File: config.mk
export PLATFORM = asap7
export DESIGN_NAME = modn_sync_cascade_counter
export DESIGN_NICKNAME = d
export VERILOG_FILES = /design/src/rtl/modn_sync_cascade_counter.sv
export SDC_FILE = /design/constraint.sdc
export NUM_CORES = 1
export LEC_CHECK = 0
export BUFFER_PORTS_ARGS = -buffer_cell BUFx2_ASAP7_75t_R
export CAP_MARGIN = 25
export CORE_UTILIZATION = 55
export CORNER = BC
export CTS_BUF_LIST = BUFx2_ASAP7_75t_R BUFx4_ASAP7_75t_R BUFx8_ASAP7_75t_R
export DETAILED_ROUTE_END_ITERATION = 16
export PLACE_DENSITY = 0.81
export SETUP_SLACK_MARGIN = 30.0
export SLEW_MARGIN = 10
export SYNTH_ARGS = -nofsm -noshare
export SYNTH_HDL_FRONTEND = slang
export SYNTH_SLANG_ARGS = --single-unit
File: constraint.sdc
# times in ps, capacitances in fF
create_clock -name clk -period 190 [get_ports clk]
set_input_delay 28.5 -clock clk [delete_from_list [all_inputs] [get_ports clk]]
set_output_delay 28.5 -clock clk [all_outputs]
set_load 1 [all_outputs]
File: src/rtl/modn_sync_cascade_counter.sv
`default_nettype none
// ============================================================================
// Module      : modn_sync_cascade_counter
// Description : Fully synchronous mod-N counter made of DIGITS cascaded digit
//               stages. Every digit counts 0..MODULUS-1. Supports up/down
//               counting, count enable, synchronous clear, range-checked
//               parallel load, a combinational terminal-count output for
//               chaining further instances, and registered wrap / load-error
//               pulses. All state is clocked by clk only.
// Revision    : 1.0 - initial release
// ----------------------------------------------------------------------------
// Parameters:
//   DIGITS   number of cascaded digit stages (1..8)
//   MODULUS  count modulus of every digit (2..2**DW)
//   DW       bit width of one digit field (2**DW >= MODULUS)
// Ports:
//   clk       in   1          rising-edge clock for all state
//   reset     in   1          asynchronous, active-high; clears all state
//   en        in   1          count enable, one step per enabled cycle
//   up        in   1          1 = increment, 0 = decrement
//   clear     in   1          synchronous clear (highest priority)
//   load      in   1          synchronous parallel load of load_val
//   load_val  in   DIGITS*DW  load value, digit k at [k*DW +: DW]
//   count     out  DIGITS*DW  current count, same packing as load_val
//   tc        out  1          en & (counter at all-max when up / all-zero
//                             when down); drives en of a following instance
//   wrap      out  1          one-cycle pulse: previous cycle wrapped fully
//   load_err  out  1          one-cycle pulse: previous load had at least
//                             one out-of-range digit
// ============================================================================
module modn_sync_cascade_counter #(
  parameter int DIGITS  = 2,
  parameter int MODULUS = 10,
  parameter int DW      = 4
) (
  input  logic                 clk,
  input  logic                 reset,
  input  logic                 en,
  input  logic                 up,
  input  logic                 clear,
  input  logic                 load,
  input  logic [DIGITS*DW-1:0] load_val,
  output logic [DIGITS*DW-1:0] count,
  output logic                 tc,
  output logic                 wrap,
  output logic                 load_err
);

  // Digit-wide constants; all digit arithmetic stays DW bits wide.
  localparam logic [DW-1:0] c_MAX_DIGIT = DW'(MODULUS - 1);
  localparam logic [DW-1:0] c_ONE       = DW'(1);
  localparam logic [DW-1:0] c_ZERO      = '0;

  // --------------------------------------------------------------------------
  // State
  // --------------------------------------------------------------------------
  logic [DIGITS*DW-1:0] r_count;
  logic                 r_wrap;
  logic                 r_load_err;

  // --------------------------------------------------------------------------
  // Combinational signals
  // --------------------------------------------------------------------------
  // w_step[k] is the carry/borrow into digit k: digit k moves on an enabled
  // cycle when every lower digit sits at its terminal value for the current
  // direction. w_step[DIGITS] therefore means the whole counter is terminal.
  logic [DIGITS:0]      w_step;
  logic [DIGITS-1:0]    w_at_max;
  logic [DIGITS-1:0]    w_at_zero;
  logic [DIGITS-1:0]    w_ld_bad;
  logic [DIGITS*DW-1:0] w_cnt_stepped;
  logic [DIGITS*DW-1:0] w_ld_sane;
  logic                 w_all_term;

  logic [DIGITS*DW-1:0] w_count_nxt;
  logic                 w_wrap_nxt;
  logic                 w_load_err_nxt;

  // Digit 0 always steps when the counter is enabled.
  assign w_step[0] = 1'b1;

  // --------------------------------------------------------------------------
  // Per-digit datapath: step value, carry/borrow chain, load sanitising
  // --------------------------------------------------------------------------
  generate
    for (genvar k = 0; k < DIGITS; k++) begin : g_digit
      logic [DW-1:0] w_cur;
      logic [DW-1:0] w_inc;
      logic [DW-1:0] w_dec;
      logic [DW-1:0] w_ld;

      assign w_cur        = r_count[k*DW +: DW];
      assign w_at_max[k]  = (w_cur == c_MAX_DIGIT);
      assign w_at_zero[k] = (w_cur == c_ZERO);

      // Wrap is selected before the +1/-1 result could leave 0..MODULUS-1,
      // so no intermediate value ever exceeds the digit range.
      assign w_inc = w_at_max[k]  ? c_ZERO      : (w_cur + c_ONE);
      assign w_dec = w_at_zero[k] ? c_MAX_DIGIT : (w_cur - c_ONE);

      assign w_step[k+1] = w_step[k] & (up ? w_at_max[k] : w_at_zero[k]);

      assign w_cnt_stepped[k*DW +: DW] = w_step[k] ? (up ? w_inc : w_dec) : w_cur;

      // Out-of-range load digits are replaced by 0 so a digit can never hold
      // a value >= MODULUS, whatever is presented on load_val.
      assign w_ld                  = load_val[k*DW +: DW];
      assign w_ld_bad[k]           = (w_ld > c_MAX_DIGIT);
      assign w_ld_sane[k*DW +: DW] = w_ld_bad[k] ? c_ZERO : w_ld;
    end
  endgenerate

  assign w_all_term = w_step[DIGITS];

  // --------------------------------------------------------------------------
  // Next-state selection: clear > load > en
  // --------------------------------------------------------------------------
  always_comb begin
    w_count_nxt    = r_count;
    w_wrap_nxt     = 1'b0;
    w_load_err_nxt = 1'b0;
    if (clear) begin
      w_count_nxt = '0;
    end else if (load) begin
      w_count_nxt    = w_ld_sane;
      w_load_err_nxt = |w_ld_bad;
    end else if (en) begin
      w_count_nxt = w_cnt_stepped;
      // A full rollover happens exactly when the carry/borrow propagates out
      // of the top digit.
      w_wrap_nxt  = w_all_term;
    end
  end

  // --------------------------------------------------------------------------
  // State register, asynchronous active-high reset
  // --------------------------------------------------------------------------
  always_ff @(posedge clk or posedge reset) begin
    if (reset) begin
      r_count    <= '0;
      r_wrap     <= 1'b0;
      r_load_err <= 1'b0;
    end else begin
      r_count    <= w_count_nxt;
      r_wrap     <= w_wrap_nxt;
      r_load_err <= w_load_err_nxt;
    end
  end

  // --------------------------------------------------------------------------
  // Outputs
  // --------------------------------------------------------------------------
  assign count    = r_count;
  assign wrap     = r_wrap;
  assign load_err = r_load_err;

  // tc deliberately ignores clear/load: it reflects only the enable and the
  // present count, so a chained instance sees a stable enable this cycle.
  assign tc = en & w_all_term;

endmodule
`default_nettype wire
File: asap7_excerpts/config.mk
# Some lines of asap7/config.mk
# The design's config.mk overrides what is set with ?=.
export DONT_USE_CELLS          = *x1p*_ASAP7* *xp*_ASAP7*
export DONT_USE_CELLS          += SDF* ICG*
export IO_PLACER_H             ?= M4
export IO_PLACER_V             ?= M5
export PLACE_DENSITY ?= 0.60
export MIN_ROUTING_LAYER       ?= M2
export MIN_CLK_ROUTING_LAYER   ?= M4
export MAX_ROUTING_LAYER       ?= M7
File: asap7_excerpts/tech.lef
# Some lines of asap7/lef/asap7_tech_1x_201209.lef
LAYER M1
  TYPE ROUTING ;
  DIRECTION VERTICAL ;
  PITCH 0.036 ;
  WIDTH 0.018 ;
END M1
LAYER M2
  TYPE ROUTING ;
  DIRECTION HORIZONTAL ;
  WIDTH 0.018 ;
  PITCH 0.045 0.036 ;
END M2
LAYER M3
  TYPE ROUTING ;
  DIRECTION VERTICAL ;
  PITCH 0.036 ;
  WIDTH 0.018 ;
END M3
LAYER M4
  TYPE ROUTING ;
  DIRECTION HORIZONTAL ;
  PITCH 0.048 ;
  WIDTH 0.024 ;
END M4
LAYER M5
  TYPE ROUTING ;
  DIRECTION VERTICAL ;
  PITCH 0.048 ;
  WIDTH 0.024 ;
END M5
LAYER M6
  TYPE ROUTING ;
  DIRECTION HORIZONTAL ;
  PITCH 0.064 ;
  WIDTH 0.032 ;
END M6
LAYER M7
  TYPE ROUTING ;
  DIRECTION VERTICAL ;
  PITCH 0.064 ;
  WIDTH 0.032 ;
  TYPE ROUTING ;
  DIRECTION VERTICAL ;
END M7
# Some lines of asap7/lef/asap7sc7p5t_28_R_1x_220121a.lef
SITE asap7sc7p5t
  CLASS CORE ;
  SIZE 0.054 BY 0.270 ;
END asap7sc7p5t
File: asap7_excerpts/setRC.tcl
# Some lines of asap7/setRC.tcl
# Resistance in kohm and capacitance in fF, per um of wire. Final timing uses extracted values instead.
set_layer_rc -layer M2 -resistance 4.62311E-02 -capacitance 1.84542E-01
set_layer_rc -layer M3 -resistance 3.63251E-02 -capacitance 1.53955E-01
set_layer_rc -layer M4 -resistance 2.03083E-02 -capacitance 1.89434E-01
set_layer_rc -layer M5 -resistance 1.93005E-02 -capacitance 1.71593E-01
set_layer_rc -layer M6 -resistance 1.18619E-02 -capacitance 1.76146E-01
set_layer_rc -layer M7 -resistance 1.25311E-02 -capacitance 1.47030E-01
set_wire_rc -signal -resistance 3.23151E-02 -capacitance 1.73323E-01
set_wire_rc -clock -resistance 5.13971E-02 -capacitance 1.44549E-01
File: asap7_excerpts/cells.lib
/* Excerpt of the cell library that the flow read, with its values unchanged. It holds, for a
   selection of cell families, the type with the most total area after synthesis of run 1. Some
   cells of the worst setup path after layout of run 1 are included. Delay tables are given for some
   arcs of that path. Further tables are examples, with their first few index points only. Units and
   nominal conditions, the same in each file, are given once. Other cells, attributes and tables are
   omitted. */
/* asap7/lib/NLDM/asap7sc7p5t_INVBUF_RVT_FF_nldm_220122.lib.gz */
library (asap7sc7p5t_INVBUF_RVT_FF_nldm_211120) {
  delay_model : table_lookup;
  capacitive_load_unit (1,ff);
  leakage_power_unit : "1pW";
  time_unit : "1ps";
  voltage_unit : "1V";
  input_threshold_pct_fall : 50;
  input_threshold_pct_rise : 50;
  nom_temperature : 0;
  nom_voltage : 0.77;
  output_threshold_pct_fall : 50;
  output_threshold_pct_rise : 50;
  slew_lower_threshold_pct_fall : 10;
  slew_lower_threshold_pct_rise : 10;
  slew_upper_threshold_pct_fall : 90;
  slew_upper_threshold_pct_rise : 90;
  operating_conditions (PVT_0P77V_0C) {
    process : 1;
    temperature : 0;
    voltage : 0.77;
  }
  lu_table_template (delay_template_7x7_x1) {
    variable_1 : input_net_transition;
    variable_2 : total_output_net_capacitance;
  }
  cell (BUFx6f_ASAP7_75t_R) {
    area : 0.1458;
    pin (Y) {
      direction : output;
      function : "A";
      timing () {
        related_pin : "A";
        timing_sense : positive_unate;
        timing_type : combinational;
        cell_fall (delay_template_7x7_x1) {
          index_1 ("5, 10, 20, 40, 80, 160, 320");
          index_2 ("2.88, 5.76, 11.52, 23.04, 46.08, 92.16, 184.32");
          values ( \
            "11.6621, 13.293, 16.0337, 20.8956, 30.1405, 48.369, 84.7359", \
            "13.3651, 14.9841, 17.745, 22.5971, 31.841, 50.0699, 86.4332", \
            "16.4406, 18.0847, 20.795, 25.6444, 34.9128, 53.1437, 89.5148", \
            "20.8547, 22.59, 25.426, 30.38, 39.6808, 57.9089, 94.2168", \
            "27.0463, 28.9333, 31.9833, 37.1106, 46.4456, 64.7215, 101.006", \
            "35.7222, 37.8226, 41.1084, 46.4533, 55.8543, 74.0139, 110.301", \
            "48.2373, 50.5824, 54.2681, 60.1279, 69.7688, 87.9994, 124.265" \
          );
        }
      }
    }
    pin (A) {
      direction : input;
      capacitance : 1.33316;
      rise_capacitance : 1.33316;
      fall_capacitance : 1.32962;
    }
  }
}
/* asap7/lib/NLDM/asap7sc7p5t_OA_RVT_FF_nldm_211120.lib.gz */
library (asap7sc7p5t_OA_RVT_FF_nldm_211120) {
  cell (OA21x2_ASAP7_75t_R) {
    area : 0.10206;
    leakage_power () {
      value : 118.393;
    }
    pin (Y) {
      direction : output;
      function : "(A1 * B) + (A2 * B)";
    }
    pin (A1) {
      direction : input;
      capacitance : 0.618357;
      rise_capacitance : 0.61012;
      fall_capacitance : 0.618357;
    }
    pin (A2) {
      direction : input;
      capacitance : 0.64849;
      rise_capacitance : 0.64849;
      fall_capacitance : 0.648421;
    }
    pin (B) {
      direction : input;
      capacitance : 0.636321;
      rise_capacitance : 0.636321;
      fall_capacitance : 0.629252;
    }
  }
}
/* asap7/lib/NLDM/asap7sc7p5t_SIMPLE_RVT_FF_nldm_211120.lib.gz */
library (asap7sc7p5t_SIMPLE_RVT_FF_nldm_250407) {
  lu_table_template (delay_template_7x7) {
    variable_1 : input_net_transition;
    variable_2 : total_output_net_capacitance;
  }
  cell (AND3x1_ASAP7_75t_R) {
    area : 0.08748;
    cell_leakage_power : 64.4823;
    leakage_power () {
      value : 64.4823;
    }
    pin (Y) {
      direction : output;
      function : "(A * B * C)";
    }
    pin (A) {
      direction : input;
      capacitance : 0.653322;
      rise_capacitance : 0.652422;
      fall_capacitance : 0.653322;
    }
    pin (B) {
      direction : input;
      capacitance : 0.612447;
      rise_capacitance : 0.612447;
      fall_capacitance : 0.601276;
    }
    pin (C) {
      direction : input;
      capacitance : 0.645417;
      rise_capacitance : 0.645417;
      fall_capacitance : 0.633478;
    }
  }
  cell (AND4x2_ASAP7_75t_R) {
    area : 0.11664;
    pin (Y) {
      direction : output;
      function : "(A * B * C * D)";
      timing () {
        related_pin : "A";
        timing_sense : positive_unate;
        timing_type : combinational;
        cell_rise (delay_template_7x7) {
          index_1 ("5, 10, 20, 40, 80, 160, 320");
          index_2 ("1.44, 2.88, 5.76, 11.52, 23.04, 46.08, 92.16");
          values ( \
            "23.8422, 27.1183, 32.4436, 41.4227, 57.486, 88.2145, 149.085", \
            "25.0184, 28.2908, 33.6164, 42.599, 58.665, 89.3973, 150.262", \
            "27.6553, 30.9214, 36.2378, 45.2048, 61.2894, 92.0315, 152.904", \
            "32.4996, 35.8135, 41.1713, 50.1566, 66.2483, 97.0005, 157.877", \
            "39.3412, 42.6134, 47.9713, 57.1183, 73.4281, 104.274, 165.149", \
            "49.1133, 52.5121, 57.9154, 66.9776, 83.1702, 114.221, 175.365", \
            "62.9647, 66.6798, 72.4223, 81.64, 97.8888, 128.802, 189.971" \
          );
        }
      }
    }
    pin (A) {
      direction : input;
      capacitance : 0.656848;
      rise_capacitance : 0.655768;
      fall_capacitance : 0.656848;
    }
    pin (B) {
      direction : input;
      capacitance : 0.613642;
      rise_capacitance : 0.613642;
      fall_capacitance : 0.602716;
    }
    pin (C) {
      direction : input;
      capacitance : 0.611367;
      rise_capacitance : 0.611367;
      fall_capacitance : 0.600087;
    }
    pin (D) {
      direction : input;
      capacitance : 0.629098;
      rise_capacitance : 0.629098;
      fall_capacitance : 0.616871;
    }
  }
}
/* asap7/lib/NLDM/asap7sc7p5t_SEQ_RVT_FF_nldm_220123.lib */
library (asap7sc7p5t_SEQ_RVT_FF_nldm_220123) {
  power_lut_template (passive_power_template_7x1) {
    variable_1 : input_transition_time;
  }
  cell (DFFASRHQNx1_ASAP7_75t_R) {
    area : 0.37908;
    leakage_power () {
      value : 190.671;
    }
    pin (QN) {
      direction : output;
      function : "IQN";
    }
    pin (CLK) {
      direction : input;
      capacitance : 0.503152;
      rise_capacitance : 0.503152;
      fall_capacitance : 0.502958;
      internal_power () {
        when : "(!D * !RESETN * !SETN * !QN)";
        rise_power (passive_power_template_7x1) {
          index_1 ("5, 10");
          values ( \
            "0.3345, 0.32966" \
          );
        }
      }
    }
    pin (D) {
      direction : input;
      capacitance : 0.623429;
      rise_capacitance : 0.623429;
      fall_capacitance : 0.620511;
    }
    pin (RESETN) {
      direction : input;
      capacitance : 0.802909;
      rise_capacitance : 0.802909;
      fall_capacitance : 0.800303;
    }
    pin (SETN) {
      direction : input;
      capacitance : 1.16446;
      rise_capacitance : 1.16211;
      fall_capacitance : 1.16446;
    }
    ff (IQN,IQNN) {
      clear : "!SETN";
      clocked_on : "CLK";
      next_state : "!D";
      preset : "!RESETN";
    }
  }
}
Cells and area after synthesis of run 1, for the excerpt's cell types

Cells by type:

| cell             | count | area (µm²) |
|---|---|---|
| DFFASRHQNx1      | 10    | 3.791 |
| OA21x2           | 14    | 1.429 |
| AND3x1           | 8     | 0.700 |
| BUFx6f           | 4     | 0.583 |
| AND4x2           | 2     | 0.233 |
| other types (30) | 83    | 7.975 |
| all cells        | 121   | 14.711 |

Cell delays on the worst setup path of the routed design of run 1

Extracted parasitics: loads include the wires, and delays are computed at the effective capacitance, not at the whole load.

Path type: flip-flop to output port
Launch clock arrival: 28.3 ps

Arcs:

| cell        | pins    | edges      | input wire delay (ps) | input transition (ps) | fanout | load capacitance (fF) | cell delay (ps) |
|---|---|---|---|---|---|---|---|
| DFFASRHQNx1 | CLK->QN | rise->fall | 0.0                   | 13.2                  | 1      | 1.57                  | 43.4 |
| BUFx6f      | A->Y    | fall->fall | 0.1                   | 19.9                  | 3      | 7.35                  | 18.5 |
| INVx8       | A->Y    | fall->rise | 0.9                   | 10.8                  | 2      | 2.11                  | 5.3 |
| AND3x4      | A->Y    | rise->rise | 0.2                   | 5.1                   | 2      | 1.84                  | 17.9 |
| OA21x2      | A2->Y   | rise->rise | 0.1                   | 8.6                   | 3      | 2.70                  | 18.3 |
| AND4x2      | A->Y    | rise->rise | 0.3                   | 12.6                  | 2      | 1.71                  | 26.2 |
| BUFx3       | A->Y    | rise->rise | 0.2                   | 12.7                  | 1      | 1.13                  | 13.5 |

Arrival: 173.3 ps
Required time: 161.5 ps
Path slack: -11.8 ps

==> results of run 1 <==
cell families (layout without fill, tap and decap cells):
logic type / Yosys count / after routing / share of synthesized area (%)
flip-flops: 10 / 10 / 25.8
AO/OA/AOI/OAI: 37 / 37 / 28.0
other: 1 / 10 / 0.297
AND/OR/NAND/NOR: 44 / 44 / 28.6
buffers and inverters: 25 / 68 / 12.9
XOR/XNOR: 4 / 4 / 4.36
cell type report:
cell class                      count  area, sq um  area share (%)
Multi-Input combinational cell     85         9.20            46.6
Timing Repair Buffer               49         4.13            20.9
Sequential cell                    10         3.79            19.2
Tap cell                           36         1.05            5.32
Inverter                           16        0.904            4.58
Tie cell                           10        0.437            2.22
Clock buffer                        3        0.219            1.11
per-stage QoR:
stage          util (%)  setup slack, ps
4_1_cts            77.6            -13.7
2_1_floorplan         -             22.7
6_report           79.1            -11.8
3_5_place_dp       72.3             8.80
5_1_grt            79.1            -16.0
3_3_place_gp       72.3             10.3
final timing paths:
check / to / slack (ps)
max: tc / -12
min: load_err / 12
max reg2reg: count[1] / -9
min reg2reg: count[1] / 59
max in group asynchronous: count[5] / 167
min in group clk: load_err / 14
cell usage in the layout, fill, tap and decap left out, types with 3 or more instances in the layout:
master,netlist,routed
OR2x2,4,4
AO21x1,4,4
OA211x2,6,6
INVx1,9,9
OR4x1,3,3
AND4x1,3,3
OAI21x1,3,3
NAND2x1,3,3
AOI21x1,3,3
BUFx6f,4,3
OA21x2,14,14
NOR2x1,6,6
AND3x1,8,7
BUFx2,2,26
AO32x1,3,3
BUFx3,3,23
OR3x1,8,8
INVx2,5,5
TIEHIx1,1,10
DFFASRHQNx1,10,10
sequential cells by signal, indices dropped and copies added (netlist names):
register  cells
count         8
load_err      1
wrap          1
what timing repair did:
| item | CTS | global route |
|---|---|---|
| setup buffers | 10 | 3 |
| hold buffers | 0 | 0 |
| resized for setup | 3 | 1 |
| hold endpoints to repair | 0 | 0 |
| setup endpoints to repair | 6 | 9 |
| pin swaps | 2 | 8 |
power groups by stage:
stage / Sequential [W] / Clock [W] / Combinational [W]
detailed placement: 0.0000722 / 0 / 0.000119
finish: 0.0000673 / 0.0000458 / 0.000139
floorplan: 0.0000674 / 0 / 0.0000985
global placement: 0.0000720 / 0 / 0.000118
global route: 0.0000675 / 0.0000490 / 0.000144
CTS: 0.0000675 / 0.0000460 / 0.000135
metal layers:
layer  GRT usage, %  vias up  share of wire [%]
M1                -      525                  -
M2             15.8      728                 31
M3             20.1       78                 57
M4             2.65       16                7.6
M5             2.70        0                4.7
M6                0        0                  0
M7                0        -                  0
==> impl_metrics.yaml, run 1 <==
outcome:
  status: "finished with violations"
  violations: "negative setup slack"
timing:
  fmax_mhz: 4950
  fin_crit_ps: 202
  setup_tns_ps: -20.8
  timing.slew.headroom_pct: 80.8
  period_share_pct: 106
  drv_slew: 0
  finalHoldViolations: 0
  whs_ps: 12.0
  finalSetupViolCount: 2
  clock-skew-final_ps: 1.77
  worst_slack_ps: -11.8
  tightest_slew_ps: 61.6
  rsz0062_at_grt: "true"
final_layout:
  fin_nets: 189
  fin_cells: 209
  nFillCells: 135
  synthToLayoutAreaGrowth_pct: 34.1
  num_antenna_cells: 0
  fin_area_sq_um: 19.7
  drive_above_1_share_pct: 56.1
critical_path:
  critical-path-top-delay-family: "simple AND/OR/NAND/NOR gates"
  crit_path_end_kind: "output port"
  arrival_ps: 173
  reg2reg_depth: 8
  cp_num_cells: 6
  crit_chain: "BUFx6f -> INVx8 -> AND3x4 -> OA21x2 -> AND4x2 -> BUFx3"
  critical_path.slowest_cell: "DFFASRHQNx1"
  critPathKind: "reg -> out"
  crit_path_max_incr_delay_ps: 43
  rr_startpoint: "count[0]"
  worst-path-buf-inv: 3
  cp_max_fo: 3
  required_ps: 162
  cp-start-kind: "register"
  startpoint: "count[0]"
routing:
  vias: 1347
  wl_m2_um: 105
  drtIter0Drc: 40
  drtAntennaViolNets: 0
  detail_route.wl_per_cell_um: 1.63
  wl_um: 341
  dr_wl_m4_um: 26
  firstDrtPassIters: 3
  drc_errors: 0
  vias_per_cell: 6.44
  wl_m3_um: 193
power:
  power.switching_w: 0.0000941
  finalPower_w: 0.000252
  ir_drop_v: 0.00534
  p_seq_share_pct: 26.7
  leakagePower_nw: 12.2
  clkPwrFrac_pct: 18.2
  p_int_w: 0.000158
  switching_share_pct: 37.3
  power_density_mw_per_mm2: 12800
  comb_power_share_pct: 55.2
clock_tree:
  cts_root_buf: "BUFx2"
  cts_buffers: 3
  insertion_delay_ps: 28
  tritoncts: "done"
  cts.sinks: 10
  htreeDepth: 1
  cts_buffer_depth: 2
  clk_pin_slew_ps: 13
die:
  die_x_um: 7.17
  core_area_sq_um: 24.9
  start_util_pct: 59.0
  io_pins: 25
  die_h_um: 7.17
  die_area_sq_um: 51.4
  std_cell_rows: 18
synthesis:
  synth_area_leaders: "DFFASRHQNx1 (26%), OA21x2 (9.7%), AND3x1 (4.8%)"
  yosysMostFrequentCell: "OA21x2"
  ys_ff_latch: 10
  ys_seq_area_share_pct: 25.8
  synth_area_sq_um: 14.7
  synthFlopType: "DFFASRHQNx1"
  netlist.area_leader.share_pct: 25.8
  ys_types: 35
  synth.avg_cell_area_sq_um: 0.122
  synth_top_cell_by_area: "DFFASRHQNx1"
  async_flop_share_pct: 100
  yosysWarnings: 1
  synth_common_cells: "OA21x2 (14), DFFASRHQNx1 (10), INVx1 (9)"
  syn_inst: 121
grt:
  grt_pass1_vias: 1326
  track_usage_pct: 8.58
  overflow: 0
  grt_max_degree: 11
  grt_pass1_wl_um: 564
run:
  cap_viol_max_count: 0
placement:
  io_buffers: 24
  hpwlAfterDp_um: 259
  placed_area_sq_um: 18.0
  routabilityCongestion: 0.525
  dp.cells: 193
hold_path:
  hold_class: "in -> async"
Note: power is estimated with default switching activity, not from simulation.
==> run 2: changes to the inputs <==
- SKIP_LAST_GASP: default -> 1
- TNS_END_PERCENT: default -> 20
==> run 2 against run 1 <==
- the flow still finishes with violations (negative setup slack)
- highest routed layer unchanged
- cell count is 3.3% lower
- clock power hardly changed
- sequential power is 5.6% higher
- global-route usage is 0.40 points lower
- power is 3.9% lower
- via count is 1.3% lower
==> impl_metrics.yaml, run 2 (synthesized netlist as in run 1, its figures left out) <==
placement:
  io_buffers: 24
  placed_area_sq_um: 18.0
  routabilityCongestion: 0.524
  hpwlAfterDp_um: 259
grt:
  grt_max_degree: 11
  track_usage_pct: 8.17
  grt_pass1_wl_um: 541
  grt_pass1_vias: 1288
  overflow: 0
run:
  cap_viol_max_count: 0
timing:
  tightest_slew_ps: 61.5
  fmax_mhz: 4960
  finalSetupViolCount: 1
  finalHoldViolations: 0
  fin_crit_ps: 201
  drv_slew: 0
  worst_slack_ps: -11.5
  setup_tns_ps: -11.5
  timing.slew.headroom_pct: 80.8
  period_share_pct: 106
  rsz0062_at_grt: "true"
  clock-skew-final_ps: 1.75
outcome:
  violations: "negative setup slack"
  status: "finished with violations"
routing:
  drc_errors: 0
  vias: 1330
  firstDrtPassIters: 2
  detail_route.wl_per_cell_um: 1.65
  vias_per_cell: 6.58
  drtAntennaViolNets: 0
  wl_um: 333
  drtIter0Drc: 37
final_layout:
  multiInputGateArea_sq_um: 9.20
  layout_common_cells: "BUFx2 (26), BUFx3 (18), OA21x2 (14), DFFASRHQNx1 (10), TIEHIx1 (10)"
  nFillCells: 138
  final_common_cell: "BUFx2"
  drive_above_1_share_pct: 54.2
  num_antenna_cells: 0
  synthToLayoutAreaGrowth_pct: 29.1
  fin_nets: 182
  fin_area_sq_um: 19.0
  final-seq-area_sq_um: 3.79
  largest_register_ffs: 8
clock_tree:
  cts_buffer_depth: 2
  clk_pin_slew_ps: 13
  insertion_delay_ps: 28
  tritoncts: "done"
  cts.sinks: 10
  cts_buffers: 3
  cts_hold_buffers: 0
  htreeDepth: 1
  cts_root_buf: "BUFx2"
critical_path:
  required_ps: 162
  critPathKind: "reg -> out"
  cp-start-kind: "register"
  reg2reg_depth: 8
  crit_path_end_kind: "output port"
  cp_max_fo: 4
  arrival_ps: 173
die:
  die_x_um: 7.17
  die_h_um: 7.17
  core_area_sq_um: 24.9
  die_area_sq_um: 51.4
  start_util_pct: 59.0
  std_cell_rows: 18
  io_pins: 25
power:
  power_density_mw_per_mm2: 12800
  ir_drop_v: 0.00725
  leakagePower_nw: 11.3
hold_path:
  hold_class: "in -> async"
-- run 2: changes by cell type in the layout (fill, tap and decap cells not counted), sizes merged --
cell / delta
BUF: -7
-- run 2: path summary, 6_finish.rpt --
kind | start | end | slack, ps
max in group asynchronous | reset | count[0] | 167
min in group clk | clear | load_err | 15
worst max-delay path | count[0] | tc | -11
worst min-delay path | reset | load_err | 12
worst min register to register | count[1] | count[1] | 59
worst max register to register | count[0] | count[5] | 14
-- run 2: metrics by stage --
stage | setup WS (ps) | power, W | utilization (%) | hold WS [ps] | cells
6_report | -11.5 | 0.000242 | 76.2 | 12.3 | 202
5_1_grt | -16.7 | 0.000251 | 76.2 | 12.5 | 202
4_1_cts | -14.9 | 0.000240 | 75.0 | 11.8 | 200
3_5_place_dp | 8.52 | 0.000192 | 72.3 | 41.8 | 193
3_3_place_gp | 10.3 | 0.000190 | 72.3 | 41.4 | 193
2_1_floorplan | 22.7 | 0.000166 | - | 26.6 | 130
-- run 2: critical path, cell delays in order, from the launching register on --
cell         delay [ps]
DFFASRHQNx1          43
BUFx6f               19
INVx8                 5
AND3x4               18
OA21x2               18
AND4x2               27
BUFx3                14
-- run 2: layout make-up --
cell class / count / area share [%]
clock buffer: 3 / 1.15
sequential: 10 / 20.0
timing repair buffer: 42 / 17.9
inverter: 16 / 4.76
tap: 36 / 5.53
multi-input combinational: 85 / 48.4
tie: 10 / 2.30
-- run 2: metal layers --
layer | GRT usage (%) | routed length [um] | part of all wire [%] | vias up
M3 | 19.1 | 181 | 54 | 89
M7 | 0 | 0 | 0 | -
M2 | 15.2 | 109 | 33 | 706
M1 | - | - | - | 511
M6 | 0 | 0 | 0 | 0
M4 | 2.40 | 24 | 7.2 | 24
M5 | 2.70 | 17 | 5.1 | 0
-- run 2: power by group --
| group | leakage [nW] | internal (W) | switching (W) | total, W |
|---|---|---|---|---|
| Combinational | 10.1 | 0.0000672 | 0.0000587 | 0.000126 |
| Sequential | 1.08 | 0.0000622 | 0.00000888 | 0.0000711 |
| Clock | 0.130 | 0.0000212 | 0.0000243 | 0.0000455 |
-- run 2: what timing repair did --
action                     in CTS  in global routing
setup endpoints to repair       6                 10
pin swaps                       2                  2
setup buffers                   4                  2
resized for setup               2                  1
==> run 3: changes to the inputs <==
- ABC_AREA: default -> 1
==> run 3 against run 2 <==
- the flow still finishes with violations (negative setup slack)
- design area up 13%
- synthesized cell count up 8.3%
- fmax down 0.61%
- sequential power up 2%
- utilization up 3.6 points
- clock power up 4%
- first-iteration DRC count down 43%
- critical endpoint unchanged
- sequential share of layout area down 2.3 points
- register-to-register slack better by 2 ps
- clock skew down 0.60 ps
==> impl_metrics.yaml, run 3 <==
final_layout:
  final_common_cell: "BUFx3"
  fin_nets: 211
  synthToLayoutAreaGrowth_pct: 38.4
  nFillCells: 129
  largest_register_ffs: 8
  num_antenna_cells: 0
  multiInputGateArea_sq_um: 10.1
  layout_common_cells: "BUFx3 (30), BUFx2 (26), AOI21x1 (17), NAND2x1 (16), NOR2x1 (15)"
  drive_above_1_share_pct: 40.5
  final_util_pct: 79.8
  final-seq-area_sq_um: 3.79
die:
  io_pins: 25
  core_area_sq_um: 26.9
  die_x_um: 7.31
  start_util_pct: 57.6
  die_area_sq_um: 53.4
  die_h_um: 7.31
  std_cell_rows: 19
clock_tree:
  cts.sinks: 10
  insertion_delay_ps: 28
  cts_buffer_depth: 2
  tritoncts: "done"
  cts_buffers: 3
  cts_hold_buffers: 0
  clk_pin_slew_ps: 14
  cts_root_buf: "BUFx2"
  htreeDepth: 1
critical_path:
  required_ps: 162
  worst-path-buf-inv: 2
  critical-path-top-delay-family: "flip-flops"
  crit_chain: "INVx2 -> NOR2x1 -> NAND2x1 -> OR2x2 -> OA21x2 -> NOR2x1 -> BUFx3"
  cp-start-kind: "register"
  crit_path_max_incr_delay_ps: 54
  cp_max_fo: 3
  critical_path.slowest_cell: "DFFASRHQNx1"
  critPathKind: "reg -> out"
  crit_path_end_kind: "output port"
  crit_top_cell: "NOR2x1"
  arrival_ps: 174
routing:
  drtIter0Drc: 21
  dr_wl_m4_um: 34
  vias: 1352
  drtAntennaViolNets: 0
  wl_m2_um: 122
  firstDrtPassIters: 2
  vias_per_cell: 5.80
  wl_um: 335
  wl_m3_um: 171
  detail_route.wl_per_cell_um: 1.44
  drc_errors: 0
placement:
  io_buffers: 24
  dp_slack_ps: 11.9
  routabilityCongestion: 0.506
  hpwlAfterDp_um: 258
timing:
  clock-skew-final_ps: 1.16
  period_share_pct: 107
  rsz0062_at_grt: "true"
  setup_tns_ps: -12.7
  worst_slack_ps: -12.7
  fmax_mhz: 4930
  drv_slew: 0
  timing.slew.headroom_pct: 80.4
  finalHoldViolations: 0
  fin_crit_ps: 203
  tightest_slew_ps: 62.8
  finalSetupViolCount: 1
synthesis:
  ys_types: 26
  yosysWarnings: 1
  netlist.area_leader.share_pct: 24.5
  yosysMostFrequentCell: "AOI21x1"
  ys_seq_area_share_pct: 24.5
  synth.avg_cell_area_sq_um: 0.118
  async_flop_share_pct: 100
  synthFlopType: "DFFASRHQNx1"
  synth_area_sq_um: 15.5
  synth_area_leaders: "DFFASRHQNx1 (24%), AOI21x1 (13%), OAI21x1 (9.8%)"
  synth_top_cell_by_area: "DFFASRHQNx1"
  syn_inst: 131
  synth_common_cells: "AOI21x1 (17), NAND2x1 (16), NOR2x1 (15)"
  ys_ff_latch: 10
power:
  p_int_w: 0.000165
  leakagePower_nw: 12.2
  power_density_mw_per_mm2: 13800
  power.switching_w: 0.000130
  clkPwrFrac_pct: 15.9
  switching_share_pct: 44.1
  comb_power_share_pct: 59.5
  ir_drop_v: 0.00565
  p_seq_share_pct: 24.5
grt:
  overflow: 0
  grt_pass1_wl_um: 536
  grt_pass1_vias: 1299
  track_usage_pct: 7.86
  grt_max_degree: 11
outcome:
  violations: "negative setup slack"
  status: "finished with violations"
hold_path:
  hold_class: "in -> async"
run:
  cap_viol_max_count: 0
-- run 3: changes by cell type after synthesis, moves of 3 or more --
| cell | before | now |
|---|---|---|
| OAI21x1 | 3 | 13 |
| NAND3x1 | 0 | 3 |
| OA21x2 | 14 | 4 |
| NOR2x1 | 6 | 15 |
| BUFx3 | 3 | 0 |
| OR2x2 | 4 | 1 |
| AND4x1 | 3 | 0 |
| INVx1 | 9 | 14 |
| OA211x2 | 6 | 0 |
| NAND2x2 | 0 | 3 |
| NAND2x1 | 3 | 16 |
| OR3x1 | 8 | 0 |
| AOI21x1 | 3 | 17 |
-- run 3: worst paths after layout --
path,start,slack (ps),endpoint,cells past startpoint
setup / recovery,count[1],-13,tc,7
hold / removal,reset,12,count[6],2
setup reg to reg,count[1],15,count[7],8
hold reg to reg,count[4],55,count[4],2
max in group asynchronous,reset,167,count[7],2
min in group clk,load_val[0],22,count[0],4
-- run 3: cells by family (layout without fill, tap and decap cells) --
group,Yosys count,after routing,synth area share [%]
other,1,10,0.282
DFF,10,10,24.5
AOI/OAI and AO/OA,41,41,30.1
and+or+nand+nor,53,53,33.9
buffers and inverters,25,80,10.2
xor gates and xnor gates,1,1,1.04
-- run 3: power groups by stage --
stage / registers [W] / clock network (W) / logic, W
final: 0.0000724 / 0.0000471 / 0.000176
after global routing: 0.0000729 / 0.0000507 / 0.000183
after CTS: 0.0000722 / 0.0000475 / 0.000162
after detailed placement: 0.0000738 / 0 / 0.000145
after global placement: 0.0000737 / 0 / 0.000143
after floorplan: 0.0000760 / 0 / 0.000107
-- run 3: area by class of cell --
class | instances | area share, %
clock buffer | 3 | 1.02
inverter | 22 | 5.65
multi-input combinational | 95 | 47.0
sequential | 10 | 17.7
tap | 38 | 5.17
tie | 10 | 2.04
timing repair buffer | 55 | 21.4
-- run 3: per-layer routing --
layer  global-route usage [%]  vias to the layer above  share of wire, %
M2                       16.5                      714                36
M7                          0                        -                 0
M6                          0                        0                 0
M1                          -                      546                 -
M4                       3.17                       14                10
M5                       2.24                        0               2.1
M3                       16.4                       78                51
-- run 3: stage by stage --
stage               area (sq um)  total power [W]  instances  hold slack (ps)
floorplan                   15.9         0.000183        140             26.6
global placement            19.3         0.000217        210             42.8
detailed placement          19.3         0.000219        210             43.1
CTS                         20.4         0.000282        222             12.4
global route                21.4         0.000306        233             12.0
finish                      21.4         0.000295        233             11.8
-- run 3: what timing repair did --
item,CTS,global route
setup endpoints to repair,9,10
setup buffers,9,11
endpoints found under the hold margin,0,0
pin swaps,7,10
gates cloned,0,0
resized for setup,1,1
-- run 3: worst register-to-register path: stages (launching register included) --
cell	delay, ps
DFFASRHQNx1	54
NAND2x2	17
BUFx3	17
INVx4	7
NAND2x2	10
OAI21x1	9
AOI21x1	23
NOR2x1	14
AOI21x1	10
